File: src/rtl/rshift_scheduler.sv
// rtl/rshift_scheduler.sv - round-robin job scheduler for the shared arithmetic right-shift datapath
// Grants one requester a burst of BEATS vectors, steers beat handshakes and tags datapath returns.
module rshift_scheduler #(
  parameter int NUM_REQ   = 4,
  parameter int BEATS     = 2,
  parameter int SHAMT_W   = 4,
  parameter int SHIFT_LAT = 1,
  parameter int TAG_W     = (NUM_REQ > 1) ? $clog2(NUM_REQ) : 1
) (
  input  logic                       clk,
  input  logic                       rst,
  input  logic [NUM_REQ-1:0]         req,
  input  logic [NUM_REQ*SHAMT_W-1:0] req_shamt,
  output logic [NUM_REQ-1:0]         grant,
  input  logic [NUM_REQ-1:0]         beat_valid,
  output logic [NUM_REQ-1:0]         beat_ready,
  output logic                       dp_in_valid,
  output logic [SHAMT_W-1:0]         dp_shamt,
  input  logic                       dp_out_valid,
  output logic [TAG_W-1:0]           out_tag,
  output logic                       out_valid,
  output logic                       out_last,
  output logic [NUM_REQ-1:0]         done,
  output logic                       busy,
  output logic                       err
);

  localparam int CW = $clog2(BEATS + 1);
  localparam int PW = TAG_W + 1;

  typedef enum logic [1:0] {S_IDLE, S_GRANT, S_STREAM, S_DRAIN} state_t;

  state_t          state;
  logic [TAG_W-1:0] win_idx;
  logic [TAG_W-1:0] rr_ptr;
  logic [CW-1:0]    iss_cnt;
  logic [CW-1:0]    ret_cnt;

  logic             arb_found;
  logic [TAG_W-1:0] arb_idx;
  logic [TAG_W-1:0] rr_next;
  logic [PW-1:0]    cand;
  logic [CW-1:0]    issued_now;
  logic             ret_ok;
  logic             ret_acc;

  // First requester at or after rr_ptr, wrapping around NUM_REQ.
  always_comb begin
    arb_found = 1'b0;
    arb_idx   = rr_ptr;
    cand      = '0;
    for (int i = 0; i < NUM_REQ; i++) begin
      cand = {1'b0, rr_ptr} + PW'(i);
      if (cand >= PW'(NUM_REQ)) cand = cand - PW'(NUM_REQ);
      if (!arb_found && req[cand[TAG_W-1:0]]) begin
        arb_found = 1'b1;
        arb_idx   = cand[TAG_W-1:0];
      end
    end
  end

  assign rr_next = (arb_idx == TAG_W'(NUM_REQ - 1)) ? '0 : arb_idx + TAG_W'(1);

  assign beat_ready  = (state == S_STREAM) ? grant : '0;
  assign dp_in_valid = |(beat_valid & beat_ready);

  // A zero-latency datapath can return a beat in the same cycle it is issued.
  assign issued_now = iss_cnt + ((SHIFT_LAT == 0) ? CW'(dp_in_valid) : CW'(0));
  assign ret_ok     = ((state == S_STREAM) || (state == S_DRAIN)) && (ret_cnt < issued_now);
  assign ret_acc    = dp_out_valid && ret_ok;

  assign out_valid = ret_acc;
  assign out_tag   = win_idx;
  assign out_last  = ret_acc && (ret_cnt == CW'(BEATS - 1));
  assign done      = out_last ? grant : '0;
  assign busy      = (state != S_IDLE);

  always_ff @(posedge clk) begin
    if (rst) begin
      state    <= S_IDLE;
      grant    <= '0;
      dp_shamt <= '0;
      win_idx  <= '0;
      rr_ptr   <= '0;
      iss_cnt  <= '0;
      ret_cnt  <= '0;
      err      <= 1'b0;
    end else begin
      if (dp_out_valid && !ret_ok) err <= 1'b1;
      case (state)
        S_IDLE: begin
          iss_cnt <= '0;
          ret_cnt <= '0;
          if (arb_found) begin
            win_idx  <= arb_idx;
            dp_shamt <= req_shamt[arb_idx*SHAMT_W +: SHAMT_W];
            rr_ptr   <= rr_next;
            grant    <= NUM_REQ'(1) << arb_idx;
            state    <= S_GRANT;
          end
        end
        S_GRANT: state <= S_STREAM;
        S_STREAM, S_DRAIN: begin
          if (dp_in_valid) iss_cnt <= iss_cnt + CW'(1);
          if (ret_acc) ret_cnt <= ret_cnt + CW'(1);
          // Grant is held through the done cycle and clears on this edge.
          if (out_last) begin
            grant <= '0;
            state <= S_IDLE;
          end else if (state == S_STREAM && dp_in_valid && iss_cnt == CW'(BEATS - 1)) begin
            state <= S_DRAIN;
          end
        end
        default: state <= S_IDLE;
      endcase
    end
  end

endmodule

File: config.mk
export PLATFORM = asap7
export DESIGN_NAME = rshift_scheduler
export DESIGN_NICKNAME = d
export VERILOG_FILES = /design/src/rtl/rshift_scheduler.sv
export SDC_FILE = /design/constraint.sdc
export NUM_CORES = 1
export LEC_CHECK = 0
export ABC_AREA = 1
export ABC_CLOCK_PERIOD_IN_PS = 290
export BUFFER_PORTS_ARGS = -buffer_cell BUFx2_ASAP7_75t_R
export CAP_MARGIN = 10
export CORE_UTILIZATION = 49
export CORNER = TC
export CTS_CLUSTER_SIZE = 12
export DETAILED_ROUTE_END_ITERATION = 8
export GPL_TIMING_DRIVEN = 0
export PLACE_DENSITY_LB_ADDON = 0.05
export SLEW_MARGIN = 10
export SYNTH_ARGS = -nofsm -noshare
export SYNTH_HDL_FRONTEND = slang
export SYNTH_SLANG_ARGS = --single-unit
File: constraint.sdc
# times in ps, capacitances in fF
create_clock -name clk -period 290 [get_ports clk]
set_input_delay 14.5 -clock clk [delete_from_list [all_inputs] [get_ports clk]]
set_output_delay 14.5 -clock clk [all_outputs]
set_load 2 [all_outputs]
Word-level counts from Yosys, hierarchy flattened
Cells that the tools add are included.
W data, S select, Z words.
Storage, ports and cells
  bits of input ports: 27
  word-level logic and storage cells: 99
  ROM bits: 0
  memories: 0
  bits in writable memories: 0
  latch bits: 0
  output and inout port bits: 23
  flip-flop bits (word level): 19
Cells by class
  shift-type cells: 2
  eq/ne operators: 11
  reductions and logical operators: 24
  $lt $le $gt $ge: 9
  mux-type cells: 34
  add/sub/neg operators: 10
  bitwise logic cells: 1
  $mul: 0
  divide/modulo/power cells: 0
Operators with widths (count)
  $mux W2: 14
  $mux W4: 4
  $shiftx A16 B5 Y4: 1
  $lt A2 B3 Y1 const B: 4
  $ge A3 B3 Y1 const B: 3
  $logic_and A1 B1 Y1: 9
  $bmux W1 S2: 4
  $mux W1: 8
  $ne A2 B2 Y1 const B: 4
  $pmux W2 S2: 2
  $pmux W4 S2: 1
  $reduce_and A2 Y1: 4
  $sub A2 B1 Y2 const B: 4
  $add A2 B1 Y2 const B: 3
  $add A2 B2 Y3 const B: 2
  $eq A2 B1 Y1 const B: 3
  $eq A2 B2 Y1 const B: 3
  $pmux W2 S3: 1
  $and A4 B4 Y4: 1
  $logic_not A1 Y1: 4
  $reduce_bool A2 Y1: 2
  $reduce_or A4 Y1: 1
  $shl A1 B2 Y4 const A: 1
  $add A2 B1 Y3 const B: 1
  other kinds (7): 7

Depth between registers and ports, before layout
Gate-level depths: netlist of run 1.
  depth after elaboration: 17
  depth in mapped cells: 15
  gate-level depth less buffers: 13

Worst setup path after synthesis of run 1
Ideal clock, no wire load.
  path kind: reg2reg
  start: register rr_ptr[1]
  end: register grant[2]
  data arrival time: 317.3 ps
  required time: 271.5 ps
  clock period less this slack: 335.8 ps
  stages on the path, launching flop included: 13
  path buffers: 1
  setup slack: -45.8 ps
  path through: DFFHQNx1 > BUFx6f > XOR2x2 > OAI21x1 > NAND2x2 > NOR2x1 > INVx1 > OAI21x1 > NAND2x2 > NAND2x2 > NOR2x2 > AND2x2 > OA21x2
Between the ends
  word-level cells in the longest chain between the ends: 17
Ends and longest elaborated chain
  start: declaration: line 35  | logic [TAG_W-1:0] rr_ptr;
  start signal: assignment: line 97  | rr_ptr <= rr_next;
  branches (longest 17 deep; another with $add A2 B1 Y3)
  end signal: assignment: line 98  | grant <= NUM_REQ'(1) << arb_idx;
  end: declaration: line 14  | output logic [NUM_REQ-1:0] grant,
Several ways; the timed one is not identified. The select of a mux whose other input is x is not followed.
A chain may end at the register's enable or synchronous reset.

Final worst setup path of run 1
  start: register rr_ptr[0]
  end: register dp_shamt[0]
Between the ends
  word-level cells in the longest chain between the ends: 15
Ends and longest elaborated chain
  branches (longest 15 deep; another with $add A2 B1 Y3)
  end signal: assignment: line 96  | dp_shamt <= req_shamt[arb_idx*SHAMT_W +: SHAMT_W];
  end: declaration: line 18  | output logic [SHAMT_W-1:0] dp_shamt,
Several ways; the timed one is not identified. The select of a mux whose other input is x is not followed.

==> results of run 1 <==
[layer usage]
layer  global-route usage [%]  up-vias  wire (um)
M5                       2.05        0         17
M4                       2.16       21         31
M6                          0        0          0
M3                       15.3      100        239
M2                       16.8     1046        200
M7                          0        -          0
M1                          -      864          -
[worst max-delay path, delay by kind of cell (launching register included)]
family,cells,cell delay [ps]
AOI/OAI and AO/OA,4,65
and+or+nand+nor,5,115
buffers and inverters,4,82
DFF,1,58
[worst min path at each step]
stage / endpoint / slack, ps / cells after the start
after floorplan: state[0]$_SDFFE_PP0P_ / 38 / 2
after global placement: dp_shamt[3]$_SDFFE_PP0P_ / 58 / 5
after detailed placement: out_tag[1]$_SDFFE_PP0P_ / 59 / 1
after CTS: dp_shamt[0]$_SDFFE_PP0P_ / 0.0007 / 4
after global routing: dp_shamt[0]$_SDFFE_PP0P_ / 1 / 4
final: dp_shamt[0]$_SDFFE_PP0P_ / 0.4 / 4
[state kept, by name (all words and copies together) (netlist names)]
name,flops
dp_shamt,4
err,1
grant,4
iss_cnt,2
out_tag,2
ret_cnt,2
rr_ptr,2
state,2
[power by group through the flow]
stage / clock [uW] / combinational [uW] / sequential (uW)
after floorplan: 0 / 484 / 139
after global placement: 0 / 549 / 141
after detailed placement: 0 / 550 / 141
after CTS: 39.2 / 639 / 137
after global routing: 40.8 / 692 / 139
final: 38.8 / 660 / 138
[logic make-up (layout without fill, tap and decap cells)]
group / count (synthesis) / after routing / share of synthesized area [%]
DFF: 19 / 19 / 21.9
buffers and inverters: 43 / 123 / 10.1
AOI/OAI and AO/OA: 59 / 59 / 27.2
xor gates and xnor gates: 3 / 3 / 1.96
and+or+nand+nor: 95 / 95 / 38.8
[metrics by stage]
stage / total power [uW] / setup TNS (ps)
2_1_floorplan: 624 / -412
3_3_place_gp: 690 / -641
3_5_place_dp: 691 / -640
4_1_cts: 815 / -527
5_1_grt: 872 / -736
6_report: 836 / -540
[area by class of cell]
| class | instances | area, um^2 | area share [%] |
|---|---|---|---|
| Buffer | 6 | 0.919 | 2.67 |
| Clock buffer | 4 | 0.292 | 0.847 |
| Inverter | 36 | 1.79 | 5.21 |
| Multi-Input combinational cell | 157 | 17.8 | 51.7 |
| Sequential cell | 19 | 5.54 | 16.1 |
| Tap cell | 52 | 1.52 | 4.41 |
| Timing Repair Buffer | 77 | 6.55 | 19.0 |
[cell usage in the layout (no fill, tap or decap), drive strengths merged]
| master | Yosys | final |
|---|---|---|
| BUF | 7 | 87 |
| INV | 36 | 36 |
| AOI21 | 27 | 27 |
| NOR2 | 26 | 26 |
| NAND2 | 23 | 23 |
| DFFHQN | 19 | 19 |
| AND3 | 18 | 18 |
| OAI21 | 16 | 16 |
| AND2 | 15 | 15 |
| OA21 | 9 | 9 |
| OR3 | 7 | 7 |
| NAND3 | 5 | 5 |
| AOI22 | 2 | 2 |
| AO21 | 2 | 2 |
| AOI211 | 2 | 2 |
| XOR2 | 2 | 2 |
| XNOR2 | 1 | 1 |
| NOR3 | 1 | 1 |
| AO22 | 1 | 1 |
[repair_timing]
action                     in CTS  in global routing
gates resized for setup        25                  7
hold endpoints to repair        2                  0
pin swaps                      25                 16
setup endpoints to repair      17                 19
hold buffers                    2                  0
setup buffers                  22                  5
==> impl_metrics.tcl, run 1 <==
set metrics [dict create \
    hp-start "req_shamt[0]" \
    switching_share_pct 49.6 \
    cts.sinks 19 \
    seqPwrFrac_pct 16.5 \
    dp_hpwl_um 377 \
    relSlewSlack_pct 80.2 \
    dr.pass1.iters 2 \
    r2r-end "dp_shamt[0]$_SDFFE_PP0P_" \
    areaGrowthSynthToFinish_pct 35.9 \
    syn_nets 246 \
    vias 2031 \
    core_area_um2 50.0 \
    power.density_nw_per_um2 24300 \
    finalWirelength_um 489 \
    nets 327 \
    reg2reg_setup_slack_ps -49 \
    fillCellCount 310 \
    num_io_pins 50 \
    crit_start "rr_ptr[0]$_SDFFE_PP0P_" \
    avgSynthCellArea_um2 0.116 \
    setup-violations-final 16 \
    path_max_fanout 8 \
    cp-end-kind "flop" \
    yosysSeqAreaShare_pct 21.9 \
    slowest_stage "DFFHQNx1" \
    p_sw_uw 415 \
    leakage_uw 0.0325 \
    fp.dieW_um 9.19 \
    grt.overflow.total 0 \
    ant_nets 0 \
    synth.largest_area_cell "DFFHQNx1" \
    dp_cells 320 \
    path_cells "BUFx6f, BUFx12f, NAND2x2, INVx2, OAI21x1, NAND2x2, NOR3x2, AOI21x1, BUFx6f, NAND2x2, AND3x1, OAI21x1, AOI21x1" \
    post-place-ws_ps -67.5 \
    p_int_uw 421 \
    fmax_mhz 2950 \
    skew_ps 4.69 \
    finalWeightedCongestion 0.508 \
    synth_cells 219 \
    hp-class "input pin to flop" \
    critPathMostFrequentCell "NAND2x2" \
    ir_drop_mv 5.70 \
    fp-row-count 26 \
    worst-setup-path-type "flop to flop" \
    worst_slew_pin_slew_ps 63.4 \
    reg2reg_from "rr_ptr[0]$_SDFFE_PP0P_" \
    finalCritPeriodShare_pct 117 \
    critPathCapture "dp_shamt[0]$_SDFFE_PP0P_" \
    grt_pass1_vias 2028 \
    layout.cells.non_filler 351 \
    clock_latency_ps 47 \
    maxSlewViolCount 0 \
    place_area_um2 30.4 \
    die_area_um2 84.4 \
    drc 0 \
    synth_top_area_share_pct 21.9 \
    synth.distinct_cells 29 \
    ys_ff_latch 19 \
    rsz0062_at_grt "true" \
    yosysMostFrequentCell "INVx1" \
    worstPathArrival_ps 372 \
    outcome "complete, but fails checks" \
    period_needed_ps 339 \
    cts_made_buffers 3 \
    p_comb_share_pct 78.9 \
    port_buffers 49 \
    antennaDiodeCount 0 \
    synth_async_sr_flop_share_pct 0 \
    syn-cell-area_um2 25.3 \
    vias_per_cell 5.79 \
    htree_levels 1 \
    crit_required_ps 324 \
    setup_slack_ps -48.8 \
    postLayoutCoreUtil_pct 68.8 \
    holdWs_ps 0.388 \
    cpPeakStageDelay_ps 58 \
    drv_cap 0 \
    initial_core_util_pct 50.6 \
    rr_worst_depth 13 \
    grt_pass1_wl_um 855 \
    synth_area_leaders "DFFHQNx1, AOI21x1, NOR2x1, OAI21x1, AND3x1" \
    first_iter_violations 23 \
    violations "negative setup slack" \
    avgRoutedWirePerCell_um 1.39 \
    synth_warnings 1 \
    drive_gt1_share_pct 46.8 \
    synth_common_cells "INVx1, AOI21x1, NOR2x1" \
    clk_pin_slew_worst_paths_ps 35 \
    die_h_um 9.19 \
    ys.flop_type "DFFHQNx1" \
    p_clk_share_pct 4.6 \
    clk_path_buf_depth 2 \
    grt_max_degree 11 \
    cts_tree "done" \
    hold_viol_final 0 \
    clockRootBuffer "BUFx2" \
    groute.usage.overall_pct 7.53 \
    cp-start-kind "flop" \
    final_area_um2 34.4 \
]
(Power assumes the default switching activity.)
==> run 2: changes to the inputs <==
--- a/config.mk
+++ b/config.mk
@@ -6,10 +6,11 @@
 export NUM_CORES = 1
 export LEC_CHECK = 0
 export ABC_AREA = 1
-export ABC_CLOCK_PERIOD_IN_PS = 290
+export ABC_CLOCK_PERIOD_IN_PS = 410
 export BUFFER_PORTS_ARGS = -buffer_cell BUFx2_ASAP7_75t_R
 export CAP_MARGIN = 10
-export CORE_UTILIZATION = 49
+export CORE_ASPECT_RATIO = 0.5
+export CORE_UTILIZATION = 51
 export CORNER = TC
 export CTS_CLUSTER_SIZE = 12
 export DETAILED_ROUTE_END_ITERATION = 8
==> constraint.sdc (replaced) <==
# times in ps, capacitances in fF
create_clock -name clk -period 410 [get_ports clk]
set_input_delay 20.5 -clock clk [delete_from_list [all_inputs] [get_ports clk]]
set_output_delay 20.5 -clock clk [all_outputs]
set_load 2 [all_outputs]
==> run 2 against run 1 <==
The run now ends clean. Critical path type unchanged. Critical endpoint unchanged. Core utilization down 5.9 points. Fmax down 5.8%. Critical path depth unchanged. Highest routed layer unchanged. Global-route usage down 0.062 points. Clock power down 5.7%. Sequential share of layout area up 2.1 points. Setup slack better by 99 ps. Via count down 4.7%.
==> impl_metrics.tcl, run 2 (same netlist as run 1, synthesis figures left out) <==
set metrics [dict create \
    use_m4_pct 2.32 \
    p_comb_share_pct 74.4 \
    worstPathArrival_ps 396 \
    final_common_cell "BUFx2" \
    cp-start-kind "flop" \
    place_area_um2 29.9 \
    setup-violations-final 0 \
    rr_worst_depth 13 \
    r2r-end "dp_shamt[0]$_SDFFE_PP0P_" \
    fp.dieW_um 12.0 \
    power.density_nw_per_um2 17200 \
    clk_path_buf_depth 2 \
    drc 0 \
    outcome "finished, final reports clean" \
    cts_tree "done" \
    holdWs_ps 7.35 \
    htree_levels 1 \
    grt_pass1_wl_um 821 \
    areaGrowthSynthToFinish_pct 19.9 \
    p_clk_share_pct 7.0 \
    cts.repair.resized 0 \
    first_iter_violations 16 \
    drive_gt1_share_pct 39.0 \
    hp-class "input pin to flop" \
    reg2reg_setup_slack_ps 50 \
    core_area_um2 48.3 \
    final.setup.tns_ps 0 \
    mostFrequentLayoutCells "BUFx2, INVx1, AOI21x1, NOR2x1, DFFHQNx1" \
    antennaDiodeCount 0 \
    clock_latency_ps 47 \
    port_buffers 49 \
    die_area_um2 83.5 \
    reg2reg_from "rr_ptr[0]$_SDFFE_PP0P_" \
    relSlewSlack_pct 70.1 \
    cp-end-kind "flop" \
    final_area_um2 30.4 \
    fp-row-count 18 \
    cts_hold_buf 0 \
    grt_max_degree 12 \
    finalCritPeriodShare_pct 87.7 \
    postCtsSetupRepairBufs 0 \
    worst_slew_pin_slew_ps 95.8 \
    switching_share_pct 52.3 \
    groute.usage.overall_pct 7.47 \
    hold_viol_final 0 \
    die_h_um 6.98 \
    rsz0062_at_grt "false" \
    p_sw_uw 273 \
    drv_cap 0 \
    grt.overflow.total 0 \
    ant_nets 0 \
    whs_path_depth 5 \
    worst-setup-path-type "flop to flop" \
    p_int_uw 248 \
    finalWirelength_um 491 \
    clk_pin_slew_worst_paths_ps 36 \
    m2_usage_pct 16.4 \
    skew_ps 3.53 \
    cts_made_buffers 3 \
    vias 1935 \
    leakage_uw 0.0259 \
    cts.sinks 19 \
    fmax_mhz 2780 \
    grt-busiest-layer "M2" \
    num_io_pins 50 \
    ir_drop_mv 5.65 \
    maxSlewViolCount 0 \
    path_max_fanout 10 \
    avgRoutedWirePerCell_um 1.59 \
    min_to "dp_shamt[3]$_SDFFE_PP0P_" \
    grt_pass1_vias 1950 \
    vias_per_cell 6.28 \
    initial_core_util_pct 52.4 \
    finalWeightedCongestion 0.495 \
    largestRegisters "dp_shamt: 4 flops, grant: 4 flops" \
    use_m3_pct 15.2 \
    crit_required_ps 446 \
    dp_hpwl_um 407 \
    nets 300 \
    dr.pass1.iters 2 \
    period_needed_ps 360 \
    clockRootBuffer "BUFx2" \
    seqPwrFrac_pct 18.6 \
    hp-start "req_shamt[3]" \
]
-- run 2: cell count changes in the layout (fill, tap and decap cells not counted), sizes merged --
cell / previous run / this run
BUF: 87 / 60
-- run 2: area by class of cell --
type | count | area, um^2
fillers | 286 | 17.9
multi-input cells | 157 | 17.2
clock buffers | 4 | 0.423
plain buffers | 7 | 0.889
well taps | 36 | 1.05
inverters | 36 | 1.68
flip-flops and latches | 19 | 5.54
repair buffers | 49 | 3.57
-- run 2: through the flow --
stage / power [uW] / std cells / utilization [%] / setup WS (ps)
3_5_place_dp: 490 / 304 / 62.0 / 51.4
5_1_grt: 544 / 308 / 62.9 / 32.8
3_3_place_gp: 485 / 304 / 62.0 / 53.5
4_1_cts: 524 / 308 / 62.9 / 50.5
6_report: 521 / 308 / 62.9 / 50.4
2_1_floorplan: 440 / 219 / - / 74.2
-- run 2: worst max-delay path, stage by stage, from the launching register on --
cell      delay (ps)
DFFHQNx1          61
BUFx6f            25
BUFx12f           22
NAND2x2           14
INVx2             12
OAI21x1           13
NAND2x2           22
NOR3x2            27
AOI21x1           18
BUFx4f            31
INVx2             29
AOI21x1           36
AOI21x1           19
AOI21x1           14
-- run 2: worst max path at each step --
stage	endpoint	slack [ps]	startpoint
after global placement	dp_shamt[2]$_SDFFE_PP0P_	53	rr_ptr[0]$_SDFFE_PP0P_
final	dp_shamt[0]$_SDFFE_PP0P_	50	rr_ptr[0]$_SDFFE_PP0P_
after detailed placement	grant[2]$_SDFFE_PP0P_	51	rr_ptr[1]$_SDFFE_PP0P_
after CTS	dp_shamt[2]$_SDFFE_PP0P_	50	rr_ptr[0]$_SDFFE_PP0P_
after global routing	dp_shamt[3]$_SDFFE_PP0P_	33	rr_ptr[0]$_SDFFE_PP0P_
after floorplan	grant[2]$_SDFFE_PP0P_	74	rr_ptr[1]$_SDFFE_PP0P_
-- run 2: layer usage --
metal  wire length, um  part of all wire, %  vias to the layer above
M3                 235                   48                       86
M6                   0                    0                        0
M7                   0                    0                        -
M5                  24                  4.9                        0
M2                 190                   39                     1011
M1                   -                    -                      810
M4                  41                  8.4                       28
-- run 2: power by group through the flow --
stage | registers, uW | logic, uW | clock network (uW)
after floorplan | 98.5 | 341 | 0
after global placement | 99.7 | 386 | 0
after detailed placement | 100 | 390 | 0
after CTS | 97.1 | 390 | 37.1
after global routing | 98.0 | 407 | 38.7
final | 97.0 | 388 | 36.6
